File: src/rtl/store_buffer_if.sv
// Core/memory-side signal bundle for store_buffer.
// slave = the buffer itself; master = whatever drives the core and memory sides.
interface store_buffer_if #(
  parameter int unsigned DEPTH = 4,
  parameter int unsigned AW    = 32,
  parameter int unsigned DW    = 32
);
  localparam int unsigned CW = $clog2(DEPTH) + 1;

  logic          MemWrite;
  logic [AW-1:0] DataAdr;
  logic [DW-1:0] WriteData;
  logic          Stall;
  logic          FwdHit;
  logic [DW-1:0] FwdData;
  logic          mem_we;
  logic [AW-1:0] mem_adr;
  logic [DW-1:0] mem_wd;
  logic          mem_ready;
  logic [CW-1:0] count;

  modport slave (
    input  MemWrite, DataAdr, WriteData, mem_ready,
    output Stall, FwdHit, FwdData, mem_we, mem_adr, mem_wd, count
  );

  modport master (
    output MemWrite, DataAdr, WriteData, mem_ready,
    input  Stall, FwdHit, FwdData, mem_we, mem_adr, mem_wd, count
  );
endinterface

File: src/rtl/store_buffer.sv
// Posted-write buffer: in-order circular FIFO of stores draining to data memory,
// with combinational youngest-match forwarding to loads.
module store_buffer #(
  parameter int unsigned DEPTH = 4,
  parameter int unsigned AW    = 32,
  parameter int unsigned DW    = 32
) (
  input  logic           clk,
  input  logic           reset,
  store_buffer_if.slave  bus
);
  localparam int unsigned PW = $clog2(DEPTH);
  localparam int unsigned CW = PW + 1;

  logic [AW-1:0] adr_q  [DEPTH];
  logic [DW-1:0] data_q [DEPTH];
  logic [PW-1:0] head, tail, idx;
  logic [CW-1:0] count_q;
  logic          full, empty, enq, deq;
  logic          hit;
  logic [DW-1:0] fwd_data;
  logic          unused_adr_bits;

  assign full  = (count_q == CW'(DEPTH));
  assign empty = (count_q == '0);
  assign enq   = bus.MemWrite & ~full;
  assign deq   = ~empty & bus.mem_ready;

  assign bus.Stall   = bus.MemWrite & full;
  assign bus.mem_we  = ~empty;
  assign bus.mem_adr = adr_q[head];
  assign bus.mem_wd  = data_q[head];
  assign bus.count   = count_q;
  assign bus.FwdHit  = hit;
  assign bus.FwdData = fwd_data;

  // Forwarding works on word addresses; the byte offset is irrelevant.
  assign unused_adr_bits = ^bus.DataAdr[1:0];

  always_ff @(posedge clk) begin
    if (enq) begin
      adr_q[tail]  <= bus.DataAdr;
      data_q[tail] <= bus.WriteData;
    end
  end

  // Entry validity is implied by count relative to head, so reset only clears pointers/count.
  always_ff @(posedge clk) begin
    if (reset) begin
      head    <= '0;
      tail    <= '0;
      count_q <= '0;
    end else begin
      if (enq) tail <= tail + PW'(1);
      if (deq) head <= head + PW'(1);
      case ({enq, deq})
        2'b10:   count_q <= count_q + CW'(1);
        2'b01:   count_q <= count_q - CW'(1);
        default: count_q <= count_q;
      endcase
    end
  end

  // Walk from oldest to youngest so later matches override earlier ones.
  always_comb begin
    hit      = 1'b0;
    fwd_data = '0;
    idx      = '0;
    for (int unsigned k = 0; k < DEPTH; k++) begin
      idx = head + PW'(k);
      if ((CW'(k) < count_q) && (adr_q[idx][AW-1:2] == bus.DataAdr[AW-1:2])) begin
        hit      = 1'b1;
        fwd_data = data_q[idx];
      end
    end
  end
endmodule

File: src/flat_wrapper.sv
// flat-port wrapper written by rule: the top's interface ports become plain ports
module store_buffer_flat 
#(
  parameter int unsigned DEPTH = 4,
  parameter int unsigned AW    = 32,
  parameter int unsigned DW    = 32
)
  (clk, reset, bus_MemWrite, bus_DataAdr, bus_WriteData, bus_mem_ready, bus_Stall, bus_FwdHit, bus_FwdData, bus_mem_we, bus_mem_adr, bus_mem_wd, bus_count);
  store_buffer_if #(.DEPTH(DEPTH), .AW(AW), .DW(DW)) bus_i ();
  input  logic clk;
  input  logic reset;
  input wire logic [$bits(bus_i.MemWrite)-1:0] bus_MemWrite;
  input wire logic [$bits(bus_i.DataAdr)-1:0] bus_DataAdr;
  input wire logic [$bits(bus_i.WriteData)-1:0] bus_WriteData;
  input wire logic [$bits(bus_i.mem_ready)-1:0] bus_mem_ready;
  output wire logic [$bits(bus_i.Stall)-1:0] bus_Stall;
  output wire logic [$bits(bus_i.FwdHit)-1:0] bus_FwdHit;
  output wire logic [$bits(bus_i.FwdData)-1:0] bus_FwdData;
  output wire logic [$bits(bus_i.mem_we)-1:0] bus_mem_we;
  output wire logic [$bits(bus_i.mem_adr)-1:0] bus_mem_adr;
  output wire logic [$bits(bus_i.mem_wd)-1:0] bus_mem_wd;
  output wire logic [$bits(bus_i.count)-1:0] bus_count;
  assign bus_i.MemWrite = bus_MemWrite;
  assign bus_i.DataAdr = bus_DataAdr;
  assign bus_i.WriteData = bus_WriteData;
  assign bus_i.mem_ready = bus_mem_ready;
  assign bus_Stall = bus_i.Stall;
  assign bus_FwdHit = bus_i.FwdHit;
  assign bus_FwdData = bus_i.FwdData;
  assign bus_mem_we = bus_i.mem_we;
  assign bus_mem_adr = bus_i.mem_adr;
  assign bus_mem_wd = bus_i.mem_wd;
  assign bus_count = bus_i.count;
  store_buffer #(.DEPTH(DEPTH), .AW(AW), .DW(DW)) u_core (.clk(clk), .reset(reset), .bus(bus_i));
endmodule
File: config.mk
export PLATFORM = asap7
export DESIGN_NAME = store_buffer_flat
export DESIGN_NICKNAME = d
export VERILOG_FILES = /design/src/rtl/store_buffer_if.sv /design/src/rtl/store_buffer.sv /design/src/flat_wrapper.sv
export SDC_FILE = /design/constraint.sdc
export NUM_CORES = 1
export LEC_CHECK = 0
export BUFFER_PORTS_ARGS = -buffer_cell BUFx4_ASAP7_75t_R
export CAP_MARGIN = 20
export CORE_AREA = 2 2 34.9 18.7
export CORNER = TC
export CTS_CLUSTER_DIAMETER = 15
export DETAILED_ROUTE_END_ITERATION = 10
export DIE_AREA = 0 0 36.9 20.7
export PLACE_DENSITY = 0.82
export REMOVE_ABC_BUFFERS = 1
export SYNTH_ARGS = -nofsm -noshare
export SYNTH_HDL_FRONTEND = slang
export SYNTH_SLANG_ARGS = --single-unit
File: constraint.sdc
# times in ps, capacitances in fF
create_clock -name clk -period 530 [get_ports clk]
set_input_delay 26.5 -clock clk [delete_from_list [all_inputs] [get_ports clk]]
set_output_delay 26.5 -clock clk [all_outputs]
set_load 2 [all_outputs]
==> results by group <==
Run status
  – Outcome: finished with violations
  – Failing checks: setup timing

Yosys
  – Sequential element share of the synthesized area: about 24%
  – Yosys warns: 1
  – Synth Instances: 2849
  – Synth area leaders: DFFHQNx1 24%, AO21x1 14%, NOR2x1 9.0%
  – Area share of the largest cell type after synthesis: 24.1%
  – Dominant cell type by area after synthesis: DFFHQNx1
  – Avg Cell Area, Syn: between 0.1 and 0.15 um^2
  – Mapped Area: 321 um^2
  – Post-synth cell types: 43
  – Synth Register Bits: 265

Clocking
  – Clk slew on worst S/H paths: between 15 and 20 ps
  – CTS sink cnt: 265
  – CTS max path bufs: 3
  – Clk Latency, worst-skew pair: 87 ps
  – TritonCTS clock tree: built
  – Clock root buffer: BUFx8
  – Num CTS Buffers: 15
  – H-tree depth: 1

Setup path
  – Startpoint Class: flop
  – R2R setup slack: 141 ps
  – CP Capture Type: output pin
  – CP Class: flop to output pin
  – Worst path required time: 503 ps
  – Crit path arrival time: 619 ps
  – Max FO, Critical Path: 8

Power
  – Pint: 2.69 mW
  – Combinational share of power: 60.3%
  – Leakage power total: 330 nW
  – Sw Pwr: 1.73 mW
  – Pwr dens: 12200 nW/um^2
  – Clock Power Share: 11.1%
  – Worst vdd rail ir drop: ~6.2 mV
  – Sw Share: between 30% and 40%
  – Reg power frac: approximately 29%

Placement
  – DP Cell Count: 3098
  – Gpl congestion: 0.743
  – # port buffers: approximately 170
  – DP Wirelength: 6810 um

Routing
  – Drt total wl: 9270 um
  – M3 wire len: 3870 um
  – Routed vias: 27.8k
  – WL M2: between 3000 and 4000 um
  – DRT antenna net count: 0
  – DRC Markers: 0
  – Vias per cell: 8.48
  – Avg WL per Cell: approximately 2.8 um
  – DR iter-0 viols: between 800 and 900
  – Wire length on M4: 1910 um
  – Drt pass-1 iters: 5

Timing
  – Final setup fails: 33
  – Slew HR: around 3.5%
  – Clk_skew: 9.08 ps
  – Final Critical Period: 646 ps
  – Final worst slack: -116 ps
  – Fin crit share: 122%
  – Hold Fails Final Rpt: 0
  – Slew @ Worst Pin: 309 ps
  – RSZ-0062 raised after global routing: true
  – Fmax: ~1.5 GHz
  – Slew Viols, Final: 0

Die
  – Initial Util: between 50% and 60%
  – I/O pin cnt: 170
  – Chip height: a little over 20 um
  – Area of the core: 541 um^2
  – Std cell rows: slightly above 60
  – Full die area: 764 um^2
  – Die W: 36.9 um

Cells and area
  – ANT cells: 0
  – Most frequent cells in the layout: 512 x AO21x1, 331 x NOR2x1, 262 x AND2x2
  – Area Growth Syn to Fin: 13.1%
  – Final cell count without fillers: 3282
  – Final core utilization: 67.1%
  – Share of layout cells above drive strength 1: 40.3%
  – Commonest non-fill, non-tap cell in the layout: AO21x1
  – Layout Nets: ~3.2k

GRT
  – Grt ovf: 0
  – Total track usage: 13.7%
  – Largest net degree at the start of global routing: roughly 140
  – First-pass GRT wire length: about 14000 um
  – Vias in the first global route: 24.4k

Worst hold path
  – Hold crit path type: primary input to flop

Run
  – Max-Cap Viols: 0
## worst paths after layout
kind	from	end	depth (start not counted)
hold reg to reg	u_core.adr_q[2][0]$_DFFE_PP_	u_core.adr_q[2][0]$_DFFE_PP_	2
setup reg to reg	u_core.bus.count[0]$_SDFFE_PP0P_	u_core.adr_q[0][0]$_DFFE_PP_	6
hold / removal	bus_DataAdr[6]	u_core.adr_q[0][6]$_DFFE_PP_	3
setup / recovery	u_core.head[0]$_SDFFE_PP0P_	bus_FwdData[28]	13
## synth_stat cells (all sizes together)
library cell,count
AO21,517
NOR2,331
DFFHQN,265
AND2,263
BUF,261
NAND2,218
INV,180
OA211,176
OA21,93
AOI21,80
XNOR2,71
OR2,61
OR3,59
OAI21,49
AOI221,35
AND3,33
XOR2,16
AND4,15
AO221,14
AO32,12
AO22,11
AOI22,11
OA22,11
OAI22,11
OR5,10
NOR3,9
AND5,7
OA222,7
OR4,7
AOI211,6
NAND3,4
AO222,2
AO33,2
AO211,1
OA221,1
## metrics by stage
stage / hold slack [ps] / setup TNS, ps / instance area (um^2) / power, mW / setup WS [ps]
final: 5.70 / -3564 / 363 / 4.42 / -116
after floorplan: 34.7 / -150058 / 300 / 3.32 / -1986
after detailed placement: 61.9 / -43.9 / 342 / 3.85 / -7.77
after global routing: 0.943 / -3873 / 363 / 4.53 / -126
after CTS: 0.460 / -3047 / 359 / 4.35 / -98.1
after global placement: 61.5 / -9.06 / 342 / 3.81 / -6.02
## worst max-delay path: stages (launching register included)
cell	delay (ps)
DFFHQNx3	86
BUFx6f	33
AND2x2	22
AO21x2	30
AND3x1	20
OR4x1	42
OR5x1	48
OR5x1	48
OR4x2	61
BUFx3	29
BUFx12f	18
OA211x2	38
AOI221x1	20
BUFx4	31
## layout make-up
cell class | count | area, um^2
Clock buffer | 22 | 6.50
Clock inverter | 3 | 0.627
Fill cell | 2786 | 178
Inverter | 180 | 8.08
Multi-Input combinational cell | 2143 | 215
Sequential cell | 265 | 77.4
Tap cell | 153 | 4.46
Timing Repair Buffer | 516 | 50.3
## state kept, by name, summed over array words and instances (netlist names), named ones only
| signal | flops |
|---|---|
| u_core.adr_q | 128 |
| u_core.bus.count | 3 |
| u_core.data_q | 128 |
| u_core.head | 2 |
| u_core.tail | 2 |
## power by group through the flow
stage	clock (mW)	sequential, mW	combinational [mW]
after floorplan	0	1.31	2.02
after global placement	0	1.27	2.54
after detailed placement	0	1.27	2.58
after CTS	0.491	1.25	2.61
after global routing	0.509	1.27	2.75
final	0.491	1.26	2.66
## kinds of logic after synthesis
kind of cell              count (synthesis)  synth area share [%]
AOI/OAI and AO/OA                      1039                  34.5
and+or+nand+nor                        1017                  28.3
xor gates and xnor gates                 87                  4.35
buffers and inverters                   441                  8.80
DFF                                     265                  24.1
## per-layer routing
metal  GRT usage [%]  up-vias  part of all wire, %
M1                 -    10300                    -
M2              32.8    14600                   34
M3              24.2     2629                   42
M4              7.88      314                   21
M5              2.13       45                  2.8
M6             0.573        0                 0.70
M7                 0        -                    0
## repair_timing
action	CTS	global route
setup endpoints to repair	33	33
setup buffers	0	18
gates cloned	1	3
hold buffers	136	1
hold endpoints to repair	265	1
pin swaps	1	12
resized for setup	11	49
Power figures use the tool's default switching activity.
